This design was run with a modified .lib file in place of the original IHP SG13G2 PDK's. Gate delays, capacitances and power were changed (see the excerpt below), so these are not the results of the original IHP SG13G2. The PDK's .lef, .gds and wire RC files are unchanged.

`config.mk`:
```
export PLATFORM = ihp-sg13g2
export DESIGN_NAME = alu_sequencer_flat
export DESIGN_NICKNAME = d
export VERILOG_FILES = /design/src/rtl/alu_pkg.sv /design/src/rtl/alu_sequencer_if.sv /design/src/rtl/alu_regfile.sv /design/src/rtl/alu_sequencer.sv /design/src/flat_wrapper.sv
export SDC_FILE = /design/constraint.sdc
export NUM_CORES = 1
export LEC_CHECK = 0
export ABC_AREA = 0
export BUFFER_PORTS_ARGS = -buffer_cell sg13g2_buf_2
export CORE_ASPECT_RATIO = 1.5
export CORE_MARGIN = 22
export CORE_UTILIZATION = 40
export DETAILED_ROUTE_END_ITERATION = 7
export GPL_TIMING_DRIVEN = 1
export LIB_FILES = /design/modified/sg13g2_stdcell_typ_1p20V_25C.lib
export PLACE_DENSITY = 0.59
export SLEW_MARGIN = 20
export SYNTH_ARGS = -nofsm -noshare
export SYNTH_HDL_FRONTEND = slang
export SYNTH_HIERARCHICAL = 1
export SYNTH_SLANG_ARGS = --single-unit
```
`constraint.sdc`:
```
create_clock -name clk -period 0.9 [get_ports clk]
set_input_delay 0.135 -clock clk [delete_from_list [all_inputs] [get_ports clk]]
set_output_delay 0.135 -clock clk [all_outputs]
set_load 0.01 [all_outputs]
```
`src/rtl/alu_pkg.sv`:
```
// Shared definitions for the ALU issue/writeback stage.
// Holds the datapath widths, instruction field positions, opcode constants,
// the sequencer state type and a small opcode classification helper.
package alu_pkg;

    localparam int unsigned DATA_W  = 8;
    localparam int unsigned RA_W    = 2;
    localparam int unsigned NREGS   = 2 ** RA_W;
    localparam int unsigned OP_W    = 4;
    localparam int unsigned INSTR_W = OP_W + 2 * RA_W + DATA_W;

    // Instruction layout: op | rd | rs1 | imm (rs2 aliases the top of imm)
    localparam int unsigned IMM_LSB = 0;
    localparam int unsigned RS2_LSB = DATA_W - RA_W;
    localparam int unsigned RS1_LSB = DATA_W;
    localparam int unsigned RD_LSB  = DATA_W + RA_W;
    localparam int unsigned OP_LSB  = DATA_W + 2 * RA_W;

    typedef logic [OP_W-1:0] opcode_t;

    localparam opcode_t OP_ADD  = 4'h0;
    localparam opcode_t OP_SUB  = 4'h1;
    localparam opcode_t OP_MUL  = 4'h2;
    localparam opcode_t OP_DIV  = 4'h3;
    localparam opcode_t OP_AND  = 4'h4;
    localparam opcode_t OP_OR   = 4'h5;
    localparam opcode_t OP_XOR  = 4'h6;
    localparam opcode_t OP_NAND = 4'h7;
    localparam opcode_t OP_NOR  = 4'h8;
    localparam opcode_t OP_XNOR = 4'h9;
    localparam opcode_t OP_LDI  = 4'hE;

    typedef enum logic [1:0] {
        IDLE = 2'd0,
        READ = 2'd1,
        EXEC = 2'd2,
        WB   = 2'd3
    } seq_state_t;

    // True for opcodes executed by the external ALU
    function automatic logic is_alu_op(input opcode_t op);
        return op <= OP_XNOR;
    endfunction

endpackage

```
`src/rtl/alu_sequencer_if.sv`:
```
// Instruction issue channel (valid/ready handshake plus instruction word).
//   instr_valid : instruction present (master -> slave)
//   instr_ready : slave can accept    (slave -> master)
//   instr       : op[15:12] rd[11:10] rs1[9:8] imm/rs2[7:0]
interface alu_sequencer_if;
    import alu_pkg::*;

    logic               instr_valid;
    logic               instr_ready;
    logic [INSTR_W-1:0] instr;

    modport master (output instr_valid, output instr, input instr_ready);
    modport slave  (input instr_valid, input instr, output instr_ready);

endinterface

```
`src/rtl/alu_regfile.sv`:
```
// Small register file for the ALU sequencer.
//   clk, rst            : clock, synchronous active-high reset (clears all)
//   wr_en/addr/data     : single synchronous write port
//   rs1_*, rs2_*, dbg_* : three combinational read ports
module alu_regfile
    import alu_pkg::*;
(
    input  logic              clk,
    input  logic              rst,
    input  logic              wr_en,
    input  logic [RA_W-1:0]   wr_addr,
    input  logic [DATA_W-1:0] wr_data,
    input  logic [RA_W-1:0]   rs1_addr,
    output logic [DATA_W-1:0] rs1_data,
    input  logic [RA_W-1:0]   rs2_addr,
    output logic [DATA_W-1:0] rs2_data,
    input  logic [RA_W-1:0]   dbg_addr,
    output logic [DATA_W-1:0] dbg_data
);

    logic [DATA_W-1:0] mem [NREGS];

    // Storage with synchronous clear
    always_ff @(posedge clk) begin
        if (rst) begin
            for (int i = 0; i < NREGS; i++) begin
                mem[i] <= '0;
            end
        end else if (wr_en) begin
            mem[wr_addr] <= wr_data;
        end
    end

    assign rs1_data = mem[rs1_addr];
    assign rs2_data = mem[rs2_addr];
    assign dbg_data = mem[dbg_addr];

endmodule

```
`src/rtl/alu_sequencer.sv`:
```
// Issue/writeback stage in front of an 8-bit combinational ALU.
// Accepts one instruction per four cycles (IDLE->READ->EXEC->WB), reads
// operands from the register file, drives the ALU from registers, and writes
// the ALU result (or an LDI immediate) back, updating zero/carry flags.
//   clk, rst                   : clock, synchronous active-high reset
//   bus (slave)                : instr_valid / instr_ready / instr
//   alu_a, alu_b, alu_sel      : registered ALU operands and select
//   alu_result, alu_carry      : ALU outputs
//   wb_valid, wb_addr, wb_data : writeback pulse and payload
//   flag_z, flag_c             : status flags
//   err_illegal, err_div0      : error pulses
//   dbg_addr, dbg_data         : combinational register file peek
module alu_sequencer
    import alu_pkg::*;
(
    input  logic              clk,
    input  logic              rst,
    alu_sequencer_if.slave    bus,
    output logic [DATA_W-1:0] alu_a,
    output logic [DATA_W-1:0] alu_b,
    output logic [OP_W-1:0]   alu_sel,
    input  logic [DATA_W-1:0] alu_result,
    input  logic              alu_carry,
    output logic              wb_valid,
    output logic [RA_W-1:0]   wb_addr,
    output logic [DATA_W-1:0] wb_data,
    output logic              flag_z,
    output logic              flag_c,
    output logic              err_illegal,
    output logic              err_div0,
    input  logic [RA_W-1:0]   dbg_addr,
    output logic [DATA_W-1:0] dbg_data
);

    seq_state_t         state;
    seq_state_t         state_next;
    logic [INSTR_W-1:0] instr_q;
    opcode_t            op;
    logic [RA_W-1:0]    rd;
    logic [RA_W-1:0]    rs1;
    logic [RA_W-1:0]    rs2;
    logic [DATA_W-1:0]  imm;
    logic [DATA_W-1:0]  rs1_data;
    logic [DATA_W-1:0]  rs2_data;
    logic               carry_q;
    logic               take;
    logic               load_ops;
    logic               capture;
    logic               commit;

    assign op  = instr_q[OP_LSB +: OP_W];
    assign rd  = instr_q[RD_LSB +: RA_W];
    assign rs1 = instr_q[RS1_LSB +: RA_W];
    assign rs2 = instr_q[RS2_LSB +: RA_W];
    assign imm = instr_q[IMM_LSB +: DATA_W];

    assign bus.instr_ready = (state == IDLE) && !rst;
    assign take            = bus.instr_valid && bus.instr_ready;

    // State register
    always_ff @(posedge clk) begin
        if (rst) begin
            state <= IDLE;
        end else begin
            state <= state_next;
        end
    end

    // Next state and per-state datapath strobes
    always_comb begin
        state_next = state;
        load_ops   = 1'b0;
        capture    = 1'b0;
        commit     = 1'b0;
        case (state)
            IDLE: if (take) state_next = READ;
            READ: begin
                load_ops   = (op != OP_LDI);
                state_next = EXEC;
            end
            EXEC: begin
                capture    = 1'b1;
                state_next = WB;
            end
            WB: begin
                commit     = wb_valid;
                state_next = IDLE;
            end
            default: state_next = IDLE;
        endcase
    end

    // Datapath: latch instruction, drive ALU, resolve outcome, update flags.
    // The outcome is resolved at the end of EXEC so the pulses are visible
    // for exactly the WB cycle; the register and flags change at the end of WB.
    always_ff @(posedge clk) begin
        if (rst) begin
            instr_q     <= '0;
            alu_a       <= '0;
            alu_b       <= '0;
            alu_sel     <= '0;
            carry_q     <= 1'b0;
            wb_valid    <= 1'b0;
            wb_addr     <= '0;
            wb_data     <= '0;
            err_illegal <= 1'b0;
            err_div0    <= 1'b0;
            flag_z      <= 1'b0;
            flag_c      <= 1'b0;
        end else begin
            wb_valid    <= 1'b0;
            err_illegal <= 1'b0;
            err_div0    <= 1'b0;

            if (take) begin
                instr_q <= bus.instr;
            end

            if (load_ops) begin
                alu_a   <= rs1_data;
                alu_b   <= rs2_data;
                alu_sel <= op;
            end

            if (capture) begin
                wb_addr <= rd;
                carry_q <= alu_carry;
                if (op == OP_LDI) begin
                    wb_valid <= 1'b1;
                    wb_data  <= imm;
                end else if (!is_alu_op(op)) begin
                    err_illegal <= 1'b1;
                end else if ((op == OP_DIV) && (alu_b == '0)) begin
                    err_div0 <= 1'b1;
                end else begin
                    wb_valid <= 1'b1;
                    wb_data  <= alu_result;
                end
            end

            // LDI writes the register but leaves the flags alone
            if (commit && (op != OP_LDI)) begin
                flag_z <= (wb_data == '0);
                if (op == OP_ADD) begin
                    flag_c <= carry_q;
                end
            end
        end
    end

    alu_regfile u_regfile (
        .clk      (clk),
        .rst      (rst),
        .wr_en    (commit),
        .wr_addr  (wb_addr),
        .wr_data  (wb_data),
        .rs1_addr (rs1),
        .rs1_data (rs1_data),
        .rs2_addr (rs2),
        .rs2_data (rs2_data),
        .dbg_addr (dbg_addr),
        .dbg_data (dbg_data)
    );

endmodule
```
`src/flat_wrapper.sv`:
```
// flat-port wrapper written by rule: the top's interface ports become plain ports
module alu_sequencer_flat import alu_pkg::*;
  (clk, rst, alu_a, alu_b, alu_sel, alu_result, alu_carry, wb_valid, wb_addr, wb_data, flag_z, flag_c, err_illegal, err_div0, dbg_addr, dbg_data, bus_instr_valid, bus_instr, bus_instr_ready);
  alu_sequencer_if bus_i ();
  input  logic clk;
  input  logic rst;
  output logic [DATA_W-1:0] alu_a;
  output logic [DATA_W-1:0] alu_b;
  output logic [OP_W-1:0] alu_sel;
  input  logic [DATA_W-1:0] alu_result;
  input  logic alu_carry;
  output logic wb_valid;
  output logic [RA_W-1:0] wb_addr;
  output logic [DATA_W-1:0] wb_data;
  output logic flag_z;
  output logic flag_c;
  output logic err_illegal;
  output logic err_div0;
  input  logic [RA_W-1:0] dbg_addr;
  output logic [DATA_W-1:0] dbg_data;
  input wire logic [$bits(bus_i.instr_valid)-1:0] bus_instr_valid;
  input wire logic [$bits(bus_i.instr)-1:0] bus_instr;
  output wire logic [$bits(bus_i.instr_ready)-1:0] bus_instr_ready;
  assign bus_i.instr_valid = bus_instr_valid;
  assign bus_i.instr = bus_instr;
  assign bus_instr_ready = bus_i.instr_ready;
  alu_sequencer u_core (.clk(clk), .rst(rst), .bus(bus_i), .alu_a(alu_a), .alu_b(alu_b), .alu_sel(alu_sel), .alu_result(alu_result), .alu_carry(alu_carry), .wb_valid(wb_valid), .wb_addr(wb_addr), .wb_data(wb_data), .flag_z(flag_z), .flag_c(flag_c), .err_illegal(err_illegal), .err_div0(err_div0), .dbg_addr(dbg_addr), .dbg_data(dbg_data));
endmodule
```
`ihp-sg13g2_excerpts/config.mk`:
```
# Some lines of ihp-sg13g2/config.mk
# The design's config.mk overrides what is set with ?=.
export DONT_USE_CELLS += \
sg13g2_lgcp_1 \
sg13g2_sighold \
sg13g2_slgcp_1 \
sg13g2_dfrbp_2
export CORE_MARGIN ?= 17.5
export PLACE_DENSITY ?= 0.65
export MIN_ROUTING_LAYER    ?= Metal2
export MAX_ROUTING_LAYER    ?= Metal5
```
`ihp-sg13g2_excerpts/tech.lef`:
```
# Some lines of ihp-sg13g2/lef/sg13g2_tech.lef
LAYER Metal2
  TYPE ROUTING ;
  DIRECTION VERTICAL ;
  PITCH 0.48 ;
  WIDTH 0.20 ;
END Metal2
LAYER Metal3
  TYPE ROUTING ;
  DIRECTION HORIZONTAL ;
  PITCH 0.42 ;
  WIDTH 0.20 ;
END Metal3
LAYER Metal4
  TYPE ROUTING ;
  DIRECTION VERTICAL ;
  PITCH 0.48 ;
  WIDTH 0.20 ;
END Metal4
LAYER Metal5
  TYPE ROUTING ;
  DIRECTION HORIZONTAL ;
  PITCH 0.42 ;
  WIDTH 0.20 ;
END Metal5
# Some lines of ihp-sg13g2/lef/sg13g2_stdcell.lef
SITE CoreSite
  CLASS CORE ;
  SIZE 0.48 BY 3.78 ;
END CoreSite
```
`ihp-sg13g2_excerpts/setRC.tcl`:
```
# Some lines of ihp-sg13g2/setRC.tcl
# Resistance in kohm and capacitance in pF, per um of wire. Final timing uses extracted values instead.
set_layer_rc -layer Metal2 -resistance 2.53519E-03 -capacitance 1.69121E-04
set_layer_rc -layer Metal3 -resistance 1.54329E-03 -capacitance 1.82832E-04
set_layer_rc -layer Metal4 -resistance 6.31424E-04 -capacitance 1.66454E-04
set_layer_rc -layer Metal5 -resistance 6.84051E-04 -capacitance 8.57431E-05
set_wire_rc -signal -resistance 2.07259E-03 -capacitance 1.73072E-04
set_wire_rc -clock -resistance 2.48603E-03 -capacitance 1.44812E-04
```
`ihp-sg13g2_excerpts/modified/cells.lib`:
```
/* Modified .lib (not the original IHP SG13G2 values) */
/* Excerpt of the modified library that the flow read. It holds, for a selection of cell families,
   the type with the most instances after synthesis of run 1. Some cells of the worst setup path
   after synthesis of run 1 are included. Some of that path's arcs have their delay table, with only
   the index points near the path's slews and loads. Where several tables fit an arc's edges, the
   slowest sets its delay; tables that set no delay on this path are left out. Further tables are
   examples, with their first few index points only. Everything else is left out. */
/* /design/modified/sg13g2_stdcell_typ_1p20V_25C.lib (modified) */
library (sg13g2_stdcell_typ_1p20V_25C) {
  delay_model : table_lookup;
  capacitive_load_unit (1,pf);
  leakage_power_unit : "1pW";
  time_unit : "1ns";
  voltage_unit : "1V";
  nom_voltage : 1.2;
  power_lut_template (POWER_7x7ds1) {
    variable_1 : input_transition_time;
    variable_2 : total_output_net_capacitance;
  }
  lu_table_template (TIMING_DELAY_7x7ds1) {
    variable_1 : input_net_transition;
    variable_2 : total_output_net_capacitance;
  }
  power_lut_template (passive_POWER_7x1ds1) {
    variable_1 : input_transition_time;
  }
  cell (sg13g2_a21oi_1) {
    area : 9.072;
    cell_leakage_power : 174.005;
    pin (Y) {
      direction : "output";
      function : "!((A1*A2)+B1)";
      timing () {
        related_pin : "A1";
        timing_sense : negative_unate;
        timing_type : combinational;
        cell_rise (TIMING_DELAY_7x7ds1) {
          index_1 ("0.0186, 0.0966");
          index_2 ("0.001, 0.0234, 0.039");
          values ( \
            "0.0281461, 0.107222, 0.161242", \
            "0.0435887, 0.126697, 0.180971" \
          );
        }
      }
    }
    pin (A1) {
      direction : "input";
      capacitance : 0.00331531;
      rise_capacitance : 0.00328451;
      fall_capacitance : 0.00334611;
    }
    pin (A2) {
      direction : "input";
      capacitance : 0.00335444;
      rise_capacitance : 0.0034054;
      fall_capacitance : 0.00330348;
    }
    pin (B1) {
      direction : "input";
      capacitance : 0.00316612;
      rise_capacitance : 0.00324368;
      fall_capacitance : 0.00308857;
    }
  }
  cell (sg13g2_and2_1) {
    area : 9.072;
    cell_leakage_power : 116.969;
    pin (X) {
      direction : "output";
      function : "(A*B)";
      timing () {
        related_pin : "A";
        timing_sense : positive_unate;
        timing_type : combinational;
        cell_rise (TIMING_DELAY_7x7ds1) {
          index_1 ("0.0186, 0.0966");
          index_2 ("0.001, 0.0234");
          values ( \
            "0.0583418, 0.118872", \
            "0.0866687, 0.148056" \
          );
        }
      }
    }
    pin (A) {
      direction : "input";
      capacitance : 0.00320363;
      rise_capacitance : 0.00320591;
      fall_capacitance : 0.00320133;
    }
    pin (B) {
      direction : "input";
      capacitance : 0.00319551;
      rise_capacitance : 0.00326277;
      fall_capacitance : 0.00312825;
    }
  }
  cell (sg13g2_buf_2) {
    area : 9.072;
    cell_leakage_power : 132.528;
    pin (X) {
      direction : "output";
      function : "A";
    }
    pin (A) {
      direction : "input";
      capacitance : 0.00285499;
      rise_capacitance : 0.00290267;
      fall_capacitance : 0.00280732;
    }
  }
  cell (sg13g2_buf_4) {
    area : 14.5152;
    pin (X) {
      direction : "output";
      function : "A";
      timing () {
        related_pin : "A";
        timing_sense : positive_unate;
        timing_type : combinational;
        cell_fall (TIMING_DELAY_7x7ds1) {
          index_1 ("0.0186, 0.0966");
          index_2 ("0.001, 0.0936, 0.156");
          values ( \
            "0.0611957, 0.124113, 0.158818", \
            "0.0978482, 0.161754, 0.196612" \
          );
        }
      }
    }
    pin (A) {
      direction : "input";
      capacitance : 0.00403534;
      rise_capacitance : 0.00420653;
      fall_capacitance : 0.00386417;
    }
  }
  cell (sg13g2_dfrbpq_1) {
    area : 48.9888;
    cell_leakage_power : 357.361;
    pin (Q) {
      direction : "output";
      function : "IQ";
      timing () {
        related_pin : "CLK";
        timing_sense : non_unate;
        timing_type : rising_edge;
        cell_rise (TIMING_DELAY_7x7ds1) {
          index_1 ("0.0186, 0.0966");
          index_2 ("0.001, 0.0234, 0.039");
          values ( \
            "0.112545, 0.15952, 0.190708", \
            "0.139596, 0.186985, 0.218256" \
          );
        }
      }
    }
    pin (CLK) {
      direction : "input";
      capacitance : 0.00271429;
      rise_capacitance : 0.00290996;
      fall_capacitance : 0.002486;
      internal_power () {
        rise_power (passive_POWER_7x1ds1) {
          index_1 ("0.0186, 0.0966");
          values ( \
            "0.0110468, 0.0106605" \
          );
        }
      }
    }
    pin (D) {
      direction : "input";
      capacitance : 0.00139123;
      rise_capacitance : 0.00138134;
      fall_capacitance : 0.00140113;
    }
    pin (RESET_B) {
      direction : "input";
      capacitance : 0.00498493;
      rise_capacitance : 0.00499466;
      fall_capacitance : 0.00497681;
    }
    ff (IQ,IQN) {
      clear : "RESET_B'";
      clocked_on : "CLK";
      next_state : "D";
    }
  }
  cell (sg13g2_inv_1) {
    area : 5.4432;
    cell_leakage_power : 76.2339;
    pin (Y) {
      direction : "output";
      function : "!(A)";
      timing () {
        related_pin : "A";
        timing_sense : negative_unate;
        timing_type : combinational;
        cell_rise (TIMING_DELAY_7x7ds1) {
          index_1 ("0.0186, 0.0966");
          index_2 ("0.001, 0.0234, 0.039");
          values ( \
            "0.0143953, 0.0594278, 0.0896959", \
            "0.0278834, 0.0891653, 0.120639" \
          );
        }
      }
    }
    pin (A) {
      direction : "input";
      capacitance : 0.00344094;
      rise_capacitance : 0.00350304;
      fall_capacitance : 0.00337885;
    }
  }
  cell (sg13g2_mux2_1) {
    area : 18.144;
    pin (X) {
      direction : "output";
      function : "(!S*A0)+(S*A1)";
      timing () {
        related_pin : "S";
        timing_sense : negative_unate;
        timing_type : combinational;
        when : "(A0 * !A1)";
        cell_rise (TIMING_DELAY_7x7ds1) {
          index_1 ("0.0186, 0.0966");
          index_2 ("0.001, 0.0234");
          values ( \
            "0.104006, 0.166324", \
            "0.133977, 0.196388" \
          );
        }
      }
    }
    pin (A0) {
      direction : "input";
      capacitance : 0.00386496;
      rise_capacitance : 0.00392398;
      fall_capacitance : 0.00380593;
    }
    pin (A1) {
      direction : "input";
      capacitance : 0.00400961;
      rise_capacitance : 0.00406839;
      fall_capacitance : 0.00395082;
    }
    pin (S) {
      direction : "input";
      capacitance : 0.00701993;
      rise_capacitance : 0.00708426;
      fall_capacitance : 0.0069556;
    }
  }
  cell (sg13g2_mux4_1) {
    area : 38.1024;
    cell_leakage_power : 390.579;
    pin (X) {
      direction : "output";
      function : "(A0*(!S0*!S1))+(A1*(S0*!S1))+(A2*(!S0*S1))+(A3*(S0*S1))";
      internal_power () {
        related_pin : "S1";
        rise_power (POWER_7x7ds1) {
          index_1 ("0.0186, 0.0966, 0.174");
          index_2 ("0.001, 0.0234");
          values ( \
            "0.00483371, 0.00502819", \
            "0.00502442, 0.00525998", \
            "0.00520118, 0.00537935" \
          );
        }
      }
    }
    pin (A0) {
      direction : "input";
      capacitance : 0.00386754;
      rise_capacitance : 0.00392797;
      fall_capacitance : 0.0038071;
    }
    pin (A1) {
      direction : "input";
      capacitance : 0.00383604;
      rise_capacitance : 0.00389276;
      fall_capacitance : 0.00377933;
    }
    pin (A2) {
      direction : "input";
      capacitance : 0.00386566;
      rise_capacitance : 0.00392369;
      fall_capacitance : 0.00380763;
    }
    pin (A3) {
      direction : "input";
      capacitance : 0.00395151;
      rise_capacitance : 0.00400791;
      fall_capacitance : 0.00389509;
    }
    pin (S0) {
      direction : "input";
      capacitance : 0.0114658;
      rise_capacitance : 0.0136646;
      fall_capacitance : 0.00926699;
    }
    pin (S1) {
      direction : "input";
      capacitance : 0.00697509;
      rise_capacitance : 0.00705189;
      fall_capacitance : 0.00689829;
    }
  }
  cell (sg13g2_nand2_1) {
    area : 7.2576;
    cell_leakage_power : 82.0581;
    pin (Y) {
      direction : "output";
      function : "!(A*B)";
      internal_power () {
        related_pin : "B";
        rise_power (POWER_7x7ds1) {
          index_1 ("0.0186, 0.0966");
          index_2 ("0.001, 0.0234, 0.039");
          values ( \
            "0.00157288, 0.00169185, 0.00167195", \
            "0.00144987, 0.00158208, 0.00158627" \
          );
        }
      }
    }
    pin (A) {
      direction : "input";
      capacitance : 0.00395372;
      rise_capacitance : 0.00401087;
      fall_capacitance : 0.00389658;
    }
    pin (B) {
      direction : "input";
      capacitance : 0.00408002;
      rise_capacitance : 0.00424156;
      fall_capacitance : 0.00391847;
    }
  }
  cell (sg13g2_nand2b_2) {
    area : 14.5152;
    pin (Y) {
      direction : "output";
      function : "!(!A_N*B)";
      timing () {
        related_pin : "B";
        timing_sense : negative_unate;
        timing_type : combinational;
        cell_rise (TIMING_DELAY_7x7ds1) {
          index_1 ("0.0186, 0.0966");
          index_2 ("0.001, 0.0468");
          values ( \
            "0.0178143, 0.0761284", \
            "0.0340263, 0.113724" \
          );
        }
      }
    }
    pin (A_N) {
      direction : "input";
      capacitance : 0.00301356;
      rise_capacitance : 0.00305796;
      fall_capacitance : 0.00296917;
    }
    pin (B) {
      direction : "input";
      capacitance : 0.00769345;
      rise_capacitance : 0.00782048;
      fall_capacitance : 0.00756643;
    }
  }
  cell (sg13g2_nand3_1) {
    area : 9.072;
    pin (Y) {
      direction : "output";
      function : "!(A*B*C)";
      timing () {
        related_pin : "B";
        timing_sense : negative_unate;
        timing_type : combinational;
        cell_fall (TIMING_DELAY_7x7ds1) {
          index_1 ("0.0186, 0.0966");
          index_2 ("0.001, 0.0234, 0.039");
          values ( \
            "0.046917, 0.166006, 0.247847", \
            "0.0697848, 0.196297, 0.278551" \
          );
        }
      }
    }
    pin (A) {
      direction : "input";
      capacitance : 0.00394528;
      rise_capacitance : 0.00399456;
      fall_capacitance : 0.00389601;
    }
    pin (B) {
      direction : "input";
      capacitance : 0.004123;
      rise_capacitance : 0.00426743;
      fall_capacitance : 0.00397858;
    }
    pin (C) {
      direction : "input";
      capacitance : 0.00408146;
      rise_capacitance : 0.00424734;
      fall_capacitance : 0.00391558;
    }
  }
  cell (sg13g2_nand3b_1) {
    area : 12.7008;
    pin (Y) {
      direction : "output";
      function : "!(!A_N*B*C)";
      timing () {
        related_pin : "C";
        timing_sense : negative_unate;
        timing_type : combinational;
        cell_fall (TIMING_DELAY_7x7ds1) {
          index_1 ("0.0186, 0.0966, 0.174");
          index_2 ("0.001, 0.0234");
          values ( \
            "0.0530065, 0.172754", \
            "0.0749951, 0.199717", \
            "0.0896984, 0.222665" \
          );
        }
      }
    }
    pin (A_N) {
      direction : "input";
      capacitance : 0.00304491;
      rise_capacitance : 0.00308595;
      fall_capacitance : 0.00300385;
    }
    pin (B) {
      direction : "input";
      capacitance : 0.00407313;
      rise_capacitance : 0.00421794;
      fall_capacitance : 0.00392831;
    }
    pin (C) {
      direction : "input";
      capacitance : 0.00409608;
      rise_capacitance : 0.00426228;
      fall_capacitance : 0.00392989;
    }
  }
  cell (sg13g2_nor2b_1) {
    area : 9.072;
    cell_leakage_power : 108.114;
    pin (Y) {
      direction : "output";
      function : "!(A+!B_N)";
      timing () {
        related_pin : "A";
        timing_sense : negative_unate;
        timing_type : combinational;
        cell_rise (TIMING_DELAY_7x7ds1) {
          index_1 ("0.0186, 0.0966");
          index_2 ("0.001, 0.0234, 0.039");
          values ( \
            "0.0268447, 0.127747, 0.196275", \
            "0.0442731, 0.154554, 0.223169" \
          );
        }
      }
    }
    pin (A) {
      direction : "input";
      capacitance : 0.00324506;
      rise_capacitance : 0.00332709;
      fall_capacitance : 0.00316303;
    }
    pin (B_N) {
      direction : "input";
      capacitance : 0.00251518;
      rise_capacitance : 0.0025487;
      fall_capacitance : 0.00248167;
    }
  }
  cell (sg13g2_o21ai_1) {
    area : 9.072;
    cell_leakage_power : 134.238;
    pin (Y) {
      direction : "output";
      function : "!((A1+A2)*B1)";
      timing () {
        related_pin : "A1";
        timing_sense : negative_unate;
        timing_type : combinational;
        cell_rise (TIMING_DELAY_7x7ds1) {
          index_1 ("0.0186, 0.0966");
          index_2 ("0.001, 0.0234, 0.039");
          values ( \
            "0.05481, 0.183374, 0.271407", \
            "0.0781856, 0.209946, 0.298211" \
          );
        }
      }
    }
    pin (A1) {
      direction : "input";
      capacitance : 0.0034727;
      rise_capacitance : 0.00356811;
      fall_capacitance : 0.00337729;
    }
    pin (A2) {
      direction : "input";
      capacitance : 0.00344082;
      rise_capacitance : 0.00363337;
      fall_capacitance : 0.00324827;
    }
    pin (B1) {
      direction : "input";
      capacitance : 0.00330592;
      rise_capacitance : 0.00339861;
      fall_capacitance : 0.00321323;
    }
  }
  cell (sg13g2_tiehi) {
    area : 7.2576;
    cell_leakage_power : 42.9689;
    pin (L_HI) {
      direction : "output";
      function : "1";
    }
  }
}
```
# results with the modified .lib
# Use of the excerpt's cells after synthesis of run 1
# synth_cells_by_type
cell,count,total_area_um2
dfrbpq_1,86,4213.0
nand2_1,74,537.1
a21oi_1,46,417.3
o21ai_1,35,317.5
nor2b_1,28,254.0
nand3b_1,27,342.9
mux4_1,24,914.5
mux2_1,17,308.4
nand3_1,11,99.8
buf_2,10,90.7
buf_4,9,130.6
and2_1,4,36.3
inv_1,3,16.3
nand2b_2,2,29.0
tiehi,2,14.5
types not in the excerpt (13),51,589.7
total,429,8311.8

# Worst setup path after synthesis of run 1, arc by arc
# No wires, ideal clock.
# synth_path_start
kind,register to register
launch_clock_arrival_ns,0.0000
# synth_arcs
cell,pins,edge_in_out,input_slew_ns,output_load_pF,arc_delay_ns
dfrbpq_1,CLK to Q,rise to rise,0.0000,0.0251,0.1564
nand3b_1,C to Y,rise to fall,0.0791,0.0071,0.1038
buf_4,A to X,fall to fall,0.0792,0.0368,0.1143
nand2b_2,B to Y,fall to rise,0.0431,0.0076,0.0322
nand3_1,B to Y,rise to fall,0.0312,0.0092,0.0946
buf_8,A to X,fall to fall,0.0990,0.0588,0.1193
mux2_1,S to X,fall to rise,0.0388,0.0014,0.1128
# synth_capture
arrival_time_ns,0.7334
required_time_ns,0.8157
path_slack_ns,0.0823

# results with the modified .lib
==> metrics.csv, run 1 <==
stage,metric,value,unit
sta,slew at the pin closest to its max-slew limit,0.1894,ns
routing,number of violations reported at the end of detailed-routing iteration 0,182,
final_layout,number of diodes added for antenna fixing,0,
worst_setup_path,CP max FO,8,
status,violated checks,fanout limit,
global_route,antenna violations before repair,0,
clock_network,total number of clock tree sinks,86,
global_route,wire length of the first global-routing pass,26820,um
worst_setup_path,startpoint type of the worst setup path,flop,
sta,setup clock skew after layout,0.01587,ns
yosys,area of the mapped netlist,8312,um^2
routing,Metal4 WL,189,um
routing,total Metal3 wirelength after detailed routing,6877,um
placed_design,sum of net half-perimeters after detailed placement,13620,um
worst_setup_path,"Data required, critical path",1.11,ns
yosys,Synthesis Warnings,5,
worst_setup_path,CP arrival,1.11,ns
final_layout,area overhead of the layout relative to synthesis,38.18,%
sta,max-fanout violation count,1,
job,max_cap viols,0,
yosys,mean instance size in the synthesized netlist,19.37,um^2
routing,sum of routed wire segments on Metal2,10530,um
yosys,sequential share of the synthesized area,50.69,%
global_route,grt total ovfl,0,
routing,DR DRC count,0,
floorplanning,die extent in y,220.5,um
routing,number of vias after detailed routing,3702,
power,Pwr per Cell Area,871.4,nW/um^2
clock_network,Clock Root Buffer,sg13g2_buf_8,
final_layout,nets@finish,710,
floorplanning,row cnt,46,
floorplanning,Boundary Pins,74,
placed_design,port buffer count,73,
sta,total count of max-transition violations in the final report,0,
placed_design,worst setup slack before clock tree synthesis,-0.1071,ns
routing,first-pass detailed-route iteration total,4,
final_layout,share of layout cells above drive strength 1,27.18,%
hold_path,worst hold-check path type,input port to flop,
sta,Slew HR,92.45,%
sta,unrepaired setup endpoints after global routing,true,
global_route,pin count of the biggest net entering global routing,17,
clock_network,clock network latency to the later pin of the worst-skew pair,0.31,ns
floorplanning,chip width,161.7,um
routing,drt wl/cell,25.57,um
placed_design,Final Wtd Congestion,0.5402,
clock_network,# H-tree levels,4,
sta,worst-case setup margin in the final layout,0.003990,ns
power,largest voltage drop on the vdd net,18640,uV
global_route,vias in the first global route,3876,
yosys,Cell variety after synth,28,
sta,Tmin final,0.8960,ns
worst_setup_path,sort of element at the end of the critical path,flop,
routing,remaining antenna violation count after routing,0,
clock_network,clock buffer count from CTS,17,
floorplanning,core area,20450,um^2
floorplanning,die area,35660,um^2
routing,average via count per standard cell,5.381,
worst_setup_path,kind of critical path,flop to flop,
clock_network,clock tree from TritonCTS,done,
yosys,register bit total from synthesis,86,
sta,count of final setup violators,0,
status,result of the run,"complete, but fails checks",
sta,worst hold-check slack,0.08438,ns
floorplanning,starting utilization of the core area,40.65,%
clock_network,Bufs on Longest Clock Path,2,
yosys,Gate Count Post-Synth,429,
routing,sum of routed wire length over all layers,17590,um
sta,Highest Clock Rate,1116,MHz
sta,hold violation total from the final report,0,
clock_network,clock slew at the register clock pins of the worst setup and hold paths,0.03,ns
global_route,global-route usage over all layers,6.805,%
floorplanning,tapcells inserted,0,
power,leakage power of the design,476.5,nW
sta,"Period Utilization, post-route",99.56,%
sequential cells by signal (all words and copies together) (netlist names):
register              count
u_core/state              2
u_core/wb_valid           1
u_core/alu_a              8
u_core/err_illegal        1
u_core/alu_b              8
u_core/instr_q           16
u_core/flag_z             1
u_core/wb_data            8
u_core/flag_c             1
u_core/alu_sel            4
u_core/u_regfile/mem     32
u_core/carry_q            1
u_core/wb_addr            2
u_core/err_div0           1
routing by layer:
metal   track usage, %  up-vias  part of all wire [%]
Metal1               -     2032                     -
Metal2           18.69     1640                    60
Metal3           9.631       30                    39
Metal4               0        0                   1.1
Metal5               0        -                     0
worst paths after layout:
check	depth (start not counted)	startpoint	slack, ns	to
worst min register to register	2	u_core/alu_a[5]	0.21	u_core/alu_a[5]
worst min-delay path	4	alu_result[0]	0.08	u_core/wb_data[0]
worst max register to register	5	u_core/alu_b[2]	0.004	u_core/wb_data[5]
worst max-delay path	5	u_core/alu_b[2]	0.004	u_core/wb_data[5]
power by group:
part           internal, W  switching, W
registers          0.00528     0.0000471
clock network      0.00273       0.00126
logic             0.000348      0.000346
total              0.00836       0.00165
layout by cell type (no fill, tap or decap), types with 3 or more instances in the layout:
cell type,count
sg13g2_dlygate4sd3_1,18
sg13g2_a21oi_1,44
sg13g2_nand3_1,11
sg13g2_nand2b_1,10
sg13g2_nand2_2,9
sg13g2_buf_16,17
sg13g2_buf_8,20
sg13g2_buf_2,95
sg13g2_dfrbpq_1,65
sg13g2_nand3b_1,27
sg13g2_a21oi_2,3
sg13g2_buf_1,48
sg13g2_tiehi,86
sg13g2_mux2_1,17
sg13g2_nor2_1,7
sg13g2_and2_1,3
sg13g2_nor4_1,4
sg13g2_dfrbpq_2,21
sg13g2_buf_4,13
sg13g2_nor3_1,4
sg13g2_o21ai_1,35
sg13g2_mux4_1,24
sg13g2_nand2_1,66
sg13g2_nor2b_1,28
final cells by class:
class,instances,area (um^2)
Tie cell,86,624.2
Sequential cell,86,4251
Multi-Input combinational cell,302,3656
Fill cell,1132,8963
Clock buffer,27,840.1
Timing Repair Buffer,184,2096
Inverter,3,18.14
critical path: stages, from the launching register on:
cell	delay (ns)
sg13g2_dfrbpq_2	0.14
sg13g2_nor4_2	0.15
sg13g2_nand4_1	0.14
sg13g2_nand3_1	0.12
sg13g2_buf_8	0.12
sg13g2_mux2_1	0.14
through the flow:
stage	std cells	util, %	power [W]	instance area, um^2	setup TNS, ns
finish	688	56.17	0.01001	11490	0
floorplan	513	-	0.005741	8921	0
global placement	624	49.18	0.005972	10060	-0.5715
detailed placement	626	49.25	0.005977	10070	-0.8597
global route	688	56.17	0.01029	11490	-1.078
CTS	673	55.03	0.01003	11250	-0.05119
synthesized netlist by cell type:
cell type | n | area [um^2]
sg13g2_nand2b_2 | 2 | 29.03
sg13g2_nor3_1 | 4 | 36.29
sg13g2_nand2_1 | 74 | 537.1
sg13g2_buf_1 | 9 | 65.32
sg13g2_nand4_1 | 1 | 10.89
sg13g2_nand2_2 | 1 | 10.89
sg13g2_nor2b_2 | 1 | 12.70
sg13g2_a221oi_1 | 1 | 14.52
sg13g2_nand3b_1 | 27 | 342.9
sg13g2_o21ai_1 | 35 | 317.5
sg13g2_and3_1 | 1 | 12.70
sg13g2_nand3_1 | 11 | 99.79
sg13g2_nor4_1 | 6 | 65.32
sg13g2_a21oi_1 | 46 | 417.3
sg13g2_buf_4 | 9 | 130.6
sg13g2_buf_8 | 8 | 188.7
sg13g2_dfrbpq_1 | 86 | 4213
sg13g2_nor2_1 | 7 | 50.80
sg13g2_nor2b_1 | 28 | 254.0
sg13g2_mux2_1 | 17 | 308.4
sg13g2_nand2b_1 | 10 | 90.72
sg13g2_and2_1 | 4 | 36.29
sg13g2_buf_2 | 10 | 90.72
sg13g2_mux4_1 | 24 | 914.5
sg13g2_a21oi_2 | 1 | 14.52
sg13g2_tiehi | 2 | 14.52
sg13g2_inv_1 | 3 | 16.33
sg13g2_nor3_2 | 1 | 16.33
what timing repair did:
| action | CTS | global route |
|---|---|---|
| setup buffers | 3 | 15 |
| hold endpoints to repair | 18 | 0 |
| pin swaps | 2 | 15 |
| setup endpoints to repair | 20 | 73 |
| hold buffers | 18 | 0 |
| gates resized for setup | 4 | 39 |
kinds of logic (layout without fill, tap and decap cells):
group                  count (synthesis)  count (layout)  synth area share, %
AO/OA/AOI/OAI                         83              83                9.190
other                                  2              86               0.1746
flip-flops                            86              86                50.69
AND/OR/NAND/NOR                      178             178                19.32
multiplexers                          41              41                14.71
buffers and inverters                 39             214                5.916
Power figures use the tool's default switching activity.
==> run 2: changes to the inputs <==
--- a/config.mk
+++ b/config.mk
@@ -13,7 +13,8 @@
 export DETAILED_ROUTE_END_ITERATION = 7
 export GPL_TIMING_DRIVEN = 1
 export LIB_FILES = /design/modified/sg13g2_stdcell_typ_1p20V_25C.lib
-export PLACE_DENSITY = 0.59
+export PLACE_DENSITY = 0.62
+export SETUP_SLACK_MARGIN = 0.1
 export SLEW_MARGIN = 20
 export SYNTH_ARGS = -nofsm -noshare
 export SYNTH_HDL_FRONTEND = slang
==> constraint.sdc (replaced) <==
create_clock -name clk -period 0.81 [get_ports clk]
set_input_delay 0.1215 -clock clk [delete_from_list [all_inputs] [get_ports clk]]
set_output_delay 0.1215 -clock clk [all_outputs]
set_load 0.01 [all_outputs]
# results with the modified .lib
==> run 2 against run 1 <==
Net effect:
- the flow finishes with violations (fanout limit, setup timing)
- count of clock-buffer cells in the layout increased by 5
- die area unchanged
- flip-flop and latch count unchanged
- maximum frequency decreased by 3.9%
- largest cell class unchanged
==> metrics.csv, run 2 (synthesis results as in run 1) <==
stage,metric,value,unit
sta,worst-case setup margin in the final layout,-0.1229,ns
sta,hold violation total from the final report,0,
global_route,antenna violations before repair,0,
global_route,grt total ovfl,0,
clock_network,# H-tree levels,4,
power,leakage power of the design,443.5,nW
placed_design,post-placement cell area,10210,um^2
routing,Metal4 WL,356,um
global_route,wire length of the first global-routing pass,29380,um
floorplanning,die extent in y,220.5,um
routing,DR DRC count,0,
final_layout,nets@finish,760,
global_route,pin count of the biggest net entering global routing,17,
final_layout,area overhead of the layout relative to synthesis,54.66,%
floorplanning,chip width,161.7,um
status,result of the run,"complete, but fails checks",
routing,highest routed layer,Metal4,
sta,unrepaired setup endpoints after global routing,true,
worst_setup_path,startpoint type of the worst setup path,flop,
floorplanning,Boundary Pins,74,
floorplanning,starting utilization of the core area,40.65,%
placed_design,sum of net half-perimeters after detailed placement,13770,um
worst_setup_path,CP max FO,8,
global_route,global-route usage over all layers,7.452,%
power,Final Total Pwr,0.01139,W
routing,remaining antenna violation count after routing,0,
routing,sum of routed wire segments on Metal2,11530,um
worst_setup_path,kind of critical path,flop to flop,
sta,worst hold-check slack,0.06668,ns
routing,number of violations reported at the end of detailed-routing iteration 0,232,
routing,sum of routed wire length over all layers,19200,um
worst_setup_path,Worst Reg2Reg Path Length in Cells,5,
final_layout,multi-input gate area in the final layout,3910,um^2
final_layout,Largest register FFs,32,
global_route,vias in the first global route,4240,
placed_design,Final Wtd Congestion,0.5299,
power,Pwr per Cell Area,886.2,nW/um^2
clock_network,clock network latency to the later pin of the worst-skew pair,0.30,ns
sta,Tmin final,0.9329,ns
floorplanning,row cnt,46,
final_layout,number of filler instances in the final layout,1020,
floorplanning,tapcells inserted,0,
routing,number of vias after detailed routing,4125,
clock_network,clock tree from TritonCTS,done,
sta,max-fanout violation count,1,
worst_setup_path,worst stage delay on the critical path,0.19,ns
routing,drt wl/cell,25.84,um
final_layout,share of layout cells above drive strength 1,40.38,%
final_layout,combined flip-flop and latch cell area,4316,um^2
job,max_cap viols,0,
worst_setup_path,"critical path, cell by cell","nor4_2, nand4_1, nand3_1, buf_8, mux2_1",
worst_setup_path,CP arrival,1.15,ns
sta,"Period Utilization, post-route",115.2,%
final_layout,"final std cell area, no fill",12860,um^2
final_layout,"most common cell after layout, fill and taps aside",sg13g2_tiehi,
clock_network,total number of clock tree sinks,86,
clock_network,clock buffer count from CTS,17,
routing,average via count per standard cell,5.552,
status,violated checks,"fanout limit, setup timing",
final_layout,largest registers in the final layout,"u_core/u_regfile/mem (32), u_core/instr_q (16)",
sta,slew at the pin closest to its max-slew limit,0.2142,ns
sta,count of final setup violators,30,
clock_network,Bufs on Longest Clock Path,2,
hold_path,worst hold-check path type,input port to flop,
clock_network,Clock Root Buffer,sg13g2_buf_8,
clock_network,clock slew at the register clock pins of the worst setup and hold paths,0.03,ns
sta,setup clock skew after layout,0.006557,ns
routing,total Metal3 wirelength after detailed routing,7309,um
floorplanning,die area,35660,um^2
final_layout,most frequent cells in the layout,"sg13g2_tiehi, sg13g2_buf_2, sg13g2_buf_1",
hold_path,hold depth,4,
sta,Slew HR,91.46,%
floorplanning,core area,20450,um^2
final_layout,number of diodes added for antenna fixing,0,
worst_setup_path,sort of element at the end of the critical path,flop,
placed_design,port buffer count,73,
final_layout,register with the highest flop count,u_core/u_regfile/mem,
power,largest voltage drop on the vdd net,15100,uV
sta,Highest Clock Rate,1072,MHz
worst_setup_path,"Data required, critical path",1.03,ns
worst_setup_path,standard cell with the maximum stage delay on the critical path,sg13g2_nand4_1,
routing,first-pass detailed-route iteration total,4,
sta,total count of max-transition violations in the final report,0,
[run 2: timing repair]
action                                 4_1_cts  5_1_grt
pin swaps                                   51       16
gates resized for setup                    127       42
hold buffers                                18        0
setup buffers                               46       14
endpoints found under the hold margin       18        0
setup endpoints to repair                   91      105
cloned                                       0        0
[run 2: report_power, final]
group | total, W | switching (W) | internal [W]
sequential | 0.00593 | 0.0000557 | 0.00588
combinational | 0.000920 | 0.000445 | 0.000474
clock | 0.00454 | 0.00144 | 0.00310
[run 2: worst paths after layout]
path	startpoint	endpoint	slack (ns)
hold / removal	alu_result[3]	u_core/wb_data[3]	0.07
hold reg to reg	u_core/alu_sel[3]	u_core/alu_sel[3]	0.21
setup reg to reg	u_core/alu_b[4]	u_core/wb_data[4]	-0.12
setup / recovery	u_core/alu_b[4]	u_core/wb_data[4]	-0.12
[run 2: critical path: cells and delay by family (launching register included)]
family | cells | cell delay, ns
mux | 1 | 0.14
buf+inv | 1 | 0.11
simple gates | 3 | 0.46
flops | 1 | 0.14
[run 2: layout make-up]
type / instances / area share, %
inverters: 3 / 0.1270
repair buffers: 234 / 24.21
flip-flops and latches: 86 / 33.58
tie cells: 86 / 4.855
clock buffers: 32 / 6.817
multi-input cells: 302 / 30.42
[run 2: through the flow]
step | TNS (ns) | std cells | setup WS (ns) | utilization (%)
after floorplan | 0 | 513 | 0.01582 | -
after detailed placement | -1.293 | 633 | -0.1564 | 49.95
final | -1.749 | 743 | -0.1229 | 62.87
after CTS | -1.341 | 729 | -0.1094 | 60.70
after global routing | -4.048 | 743 | -0.1765 | 62.87
after global placement | -1.263 | 633 | -0.1396 | 49.95
[run 2: layer usage]
layer | vias to the layer above | GRT usage (%)
Metal5 | - | 0
Metal4 | 0 | 0
Metal3 | 87 | 10.14
Metal2 | 1898 | 21.00
Metal1 | 2140 | -
==> run 3: changes to the inputs <==
--- a/config.mk
+++ b/config.mk
@@ -9,12 +9,13 @@
 export BUFFER_PORTS_ARGS = -buffer_cell sg13g2_buf_2
 export CORE_ASPECT_RATIO = 1.5
 export CORE_MARGIN = 22
-export CORE_UTILIZATION = 40
+export CORE_UTILIZATION = 30
 export DETAILED_ROUTE_END_ITERATION = 7
 export GPL_TIMING_DRIVEN = 1
 export LIB_FILES = /design/modified/sg13g2_stdcell_typ_1p20V_25C.lib
-export PLACE_DENSITY = 0.62
+export PLACE_DENSITY_LB_ADDON = 0.08
 export SETUP_SLACK_MARGIN = 0.1
+export SKIP_LAST_GASP = 1
 export SLEW_MARGIN = 20
 export SYNTH_ARGS = -nofsm -noshare
 export SYNTH_HDL_FRONTEND = slang
# results with the modified .lib
==> run 3 against run 2 <==
Net effect:
- the flow still finishes with violations (fanout limit, setup timing)
- count of clock-buffer cells in the layout unchanged
- clock skew is 0.010 ns higher
- sequential power about the same
- flip-flop and latch count did not move
- critical path depth unchanged
- setup slack better by 0.021 ns
- cell count increased by 2.3%
- clock power is 0.9% higher
- register-to-register slack better by 0.02 ns
- core utilization fell by 14 points
- cell area increased by 2.8%
- via count is 3.8% lower
- critical endpoint is now u_core/wb_data[3]
==> metrics.csv, run 3 (synthesis results as in run 1) <==
stage,metric,value,unit
floorplanning,row cnt,53,
power,Switching Power,0.001999,W
sta,setup clock skew after layout,0.01671,ns
final_layout,nets@finish,777,
power,Switching Fraction,17.35,%
final_layout,largest registers in the final layout,"u_core/u_regfile/mem (32), u_core/instr_q (16)",
sta,count of final setup violators,36,
status,violated checks,"fanout limit, setup timing",
floorplanning,tapcells inserted,0,
routing,DR DRC count,0,
sta,Highest Clock Rate,1097,MHz
final_layout,most frequent cells in the layout,"sg13g2_buf_1, sg13g2_tiehi, sg13g2_buf_2",
worst_setup_path,startpoint type of the worst setup path,flop,
power,share of total power in combinational logic,8.8,%
worst_setup_path,kind of critical path,flop to flop,
clock_network,clock slew at the register clock pins of the worst setup and hold paths,0.03,ns
sta,max-fanout violation count,1,
job,max_cap viols,0,
clock_network,clock tree from TritonCTS,done,
final_layout,"most common cell after layout, fill and taps aside",sg13g2_buf_1,
sta,total count of max-transition violations in the final report,0,
sta,Slew HR,92.57,%
sta,"Period Utilization, post-route",112.5,%
routing,drt wl/cell,26.78,um
hold_path,critical hold path startpoint,alu_result[7],
worst_setup_path,CP max FO,8,
clock_network,clock buffer count from CTS,17,
final_layout,number of diodes added for antenna fixing,0,
worst_setup_path,CP arrival,1.14,ns
power,leakage power of the design,728.5,nW
sta,unrepaired setup endpoints after global routing,true,
power,Flop pwr share,51.5,%
worst_setup_path,origin of the critical flop-to-flop path,u_core/instr_q[14],
floorplanning,die extent in y,247.9,um
global_route,pin count of the biggest net entering global routing,17,
hold_path,worst hold-check path type,input port to flop,
routing,average via count per standard cell,5.222,
worst_setup_path,worst r2r dst,u_core/wb_data[3],
sta,hold violation total from the final report,0,
final_layout,Largest register FFs,32,
hold_path,hold depth,4,
global_route,grt total ovfl,0,
final_layout,share of layout cells above drive strength 1,41.32,%
placed_design,port buffer count,73,
power,Pwr per Cell Area,872.3,nW/um^2
global_route,global-route usage over all layers,6.179,%
sta,Tmin final,0.9114,ns
floorplanning,die area,44590,um^2
sta,worst-case setup margin in the final layout,-0.1014,ns
global_route,wire length of the first global-routing pass,29820,um
routing,number of violations reported at the end of detailed-routing iteration 0,143,
global_route,antenna violations before repair,0,
clock_network,# H-tree levels,4,
floorplanning,starting utilization of the core area,30.65,%
final_layout,register with the highest flop count,u_core/u_regfile/mem,
clock_network,total number of clock tree sinks,86,
sta,slew at the pin closest to its max-slew limit,0.1862,ns
power,largest voltage drop on the vdd net,11190,uV
power,share of total power in the clock network,39.7,%
floorplanning,chip width,179.9,um
placed_design,Final Wtd Congestion,0.5161,
clock_network,Clock Root Buffer,sg13g2_buf_8,
sta,worst hold-check slack,0.04996,ns
power,total internal power,0.009523,W
floorplanning,Boundary Pins,74,
worst_setup_path,worst reg-to-reg setup slack,-0.10,ns
status,result of the run,"complete, but fails checks",
global_route,vias in the first global route,4224,
worst_setup_path,sort of element at the end of the critical path,flop,
final_layout,area overhead of the layout relative to synthesis,58.92,%
clock_network,clock network latency to the later pin of the worst-skew pair,0.31,ns
worst_setup_path,"Data required, critical path",1.04,ns
floorplanning,core area,27120,um^2
routing,number of vias after detailed routing,3969,
routing,sum of routed wire length over all layers,20350,um
placed_design,sum of net half-perimeters after detailed placement,15030,um
worst_setup_path,Worst Reg2Reg Path Length in Cells,5,
routing,first-pass detailed-route iteration total,4,
routing,remaining antenna violation count after routing,0,
hold_path,endpoint of the worst hold-timing path,u_core/wb_data[7],
power,Final Total Pwr,0.01152,W
clock_network,Bufs on Longest Clock Path,2,
run 3: worst max-delay path by stage:
| stage | depth (start not counted) | slack, ns | to | from |
|---|---|---|---|---|
| floorplan | 6 | 0.02 | u_core/wb_data[5] | u_core/instr_q[12] |
| global placement | 5 | -0.18 | u_core/wb_data[3] | u_core/alu_b[1] |
| detailed placement | 5 | -0.22 | u_core/wb_data[3] | u_core/alu_b[2] |
| CTS | 5 | -0.13 | u_core/wb_data[3] | u_core/alu_b[2] |
| global route | 5 | -0.16 | u_core/wb_data[3] | u_core/alu_b[2] |
| finish | 5 | -0.10 | u_core/wb_data[3] | u_core/instr_q[14] |
run 3: final cells by class:
| class | instances | area (um^2) |
|---|---|---|
| Fill cell | 1617 | 13910 |
| Clock buffer | 32 | 876.4 |
| Sequential cell | 86 | 4315 |
| Inverter | 3 | 16.33 |
| Timing Repair Buffer | 251 | 3451 |
| Tie cell | 86 | 624.2 |
| Multi-Input combinational cell | 302 | 3926 |
run 3: critical path, stage by stage (launching register included):
cell and delay, ns:
sg13g2_dfrbpq_2 0.15, sg13g2_nor4_1 0.13, sg13g2_nand4_1 0.17, sg13g2_nand3_1 0.14, sg13g2_buf_8 0.12, sg13g2_mux2_1 0.14
run 3: layer usage:
| metal | track usage [%] | up-vias | wire (um) |
|---|---|---|---|
| Metal5 | 0 | - | 0 |
| Metal4 | 0 | 0 | 140 |
| Metal3 | 8.853 | 22 | 7956 |
| Metal2 | 16.65 | 1770 | 12250 |
| Metal1 | - | 2177 | - |
run 3: repair_timing:
item                                    in CTS  in global routing
setup buffers                               48                 25
endpoints found under the setup margin     103                110
resized for setup                          131                 67
pin swaps                                   16                 50
hold buffers                                18                  0
hold endpoints to repair                    18                  0
run 3: power groups by stage:
stage,Combinational (W),Clock [W],Sequential [W]
after floorplan,0.000474,0,0.00596
after global placement,0.000739,0,0.00596
after detailed placement,0.000738,0,0.00596
after CTS,0.000916,0.00468,0.00593
after global routing,0.00109,0.00485,0.00593
final,0.00101,0.00458,0.00593
run 3: stage by stage:
stage                     worst slack, ns  setup TNS, ns  area [um^2]  instances  utilization, %
after floorplan                   0.01582              0         9123        513               -
after global placement            -0.1770         -2.442        10280        637           37.90
after detailed placement          -0.2230         -3.018        10280        637           37.90
after CTS                         -0.1333         -2.393        12580        735           46.39
after global routing              -0.1632         -3.581        13210        760           48.71
final                             -0.1014         -1.710        13210        760           48.71
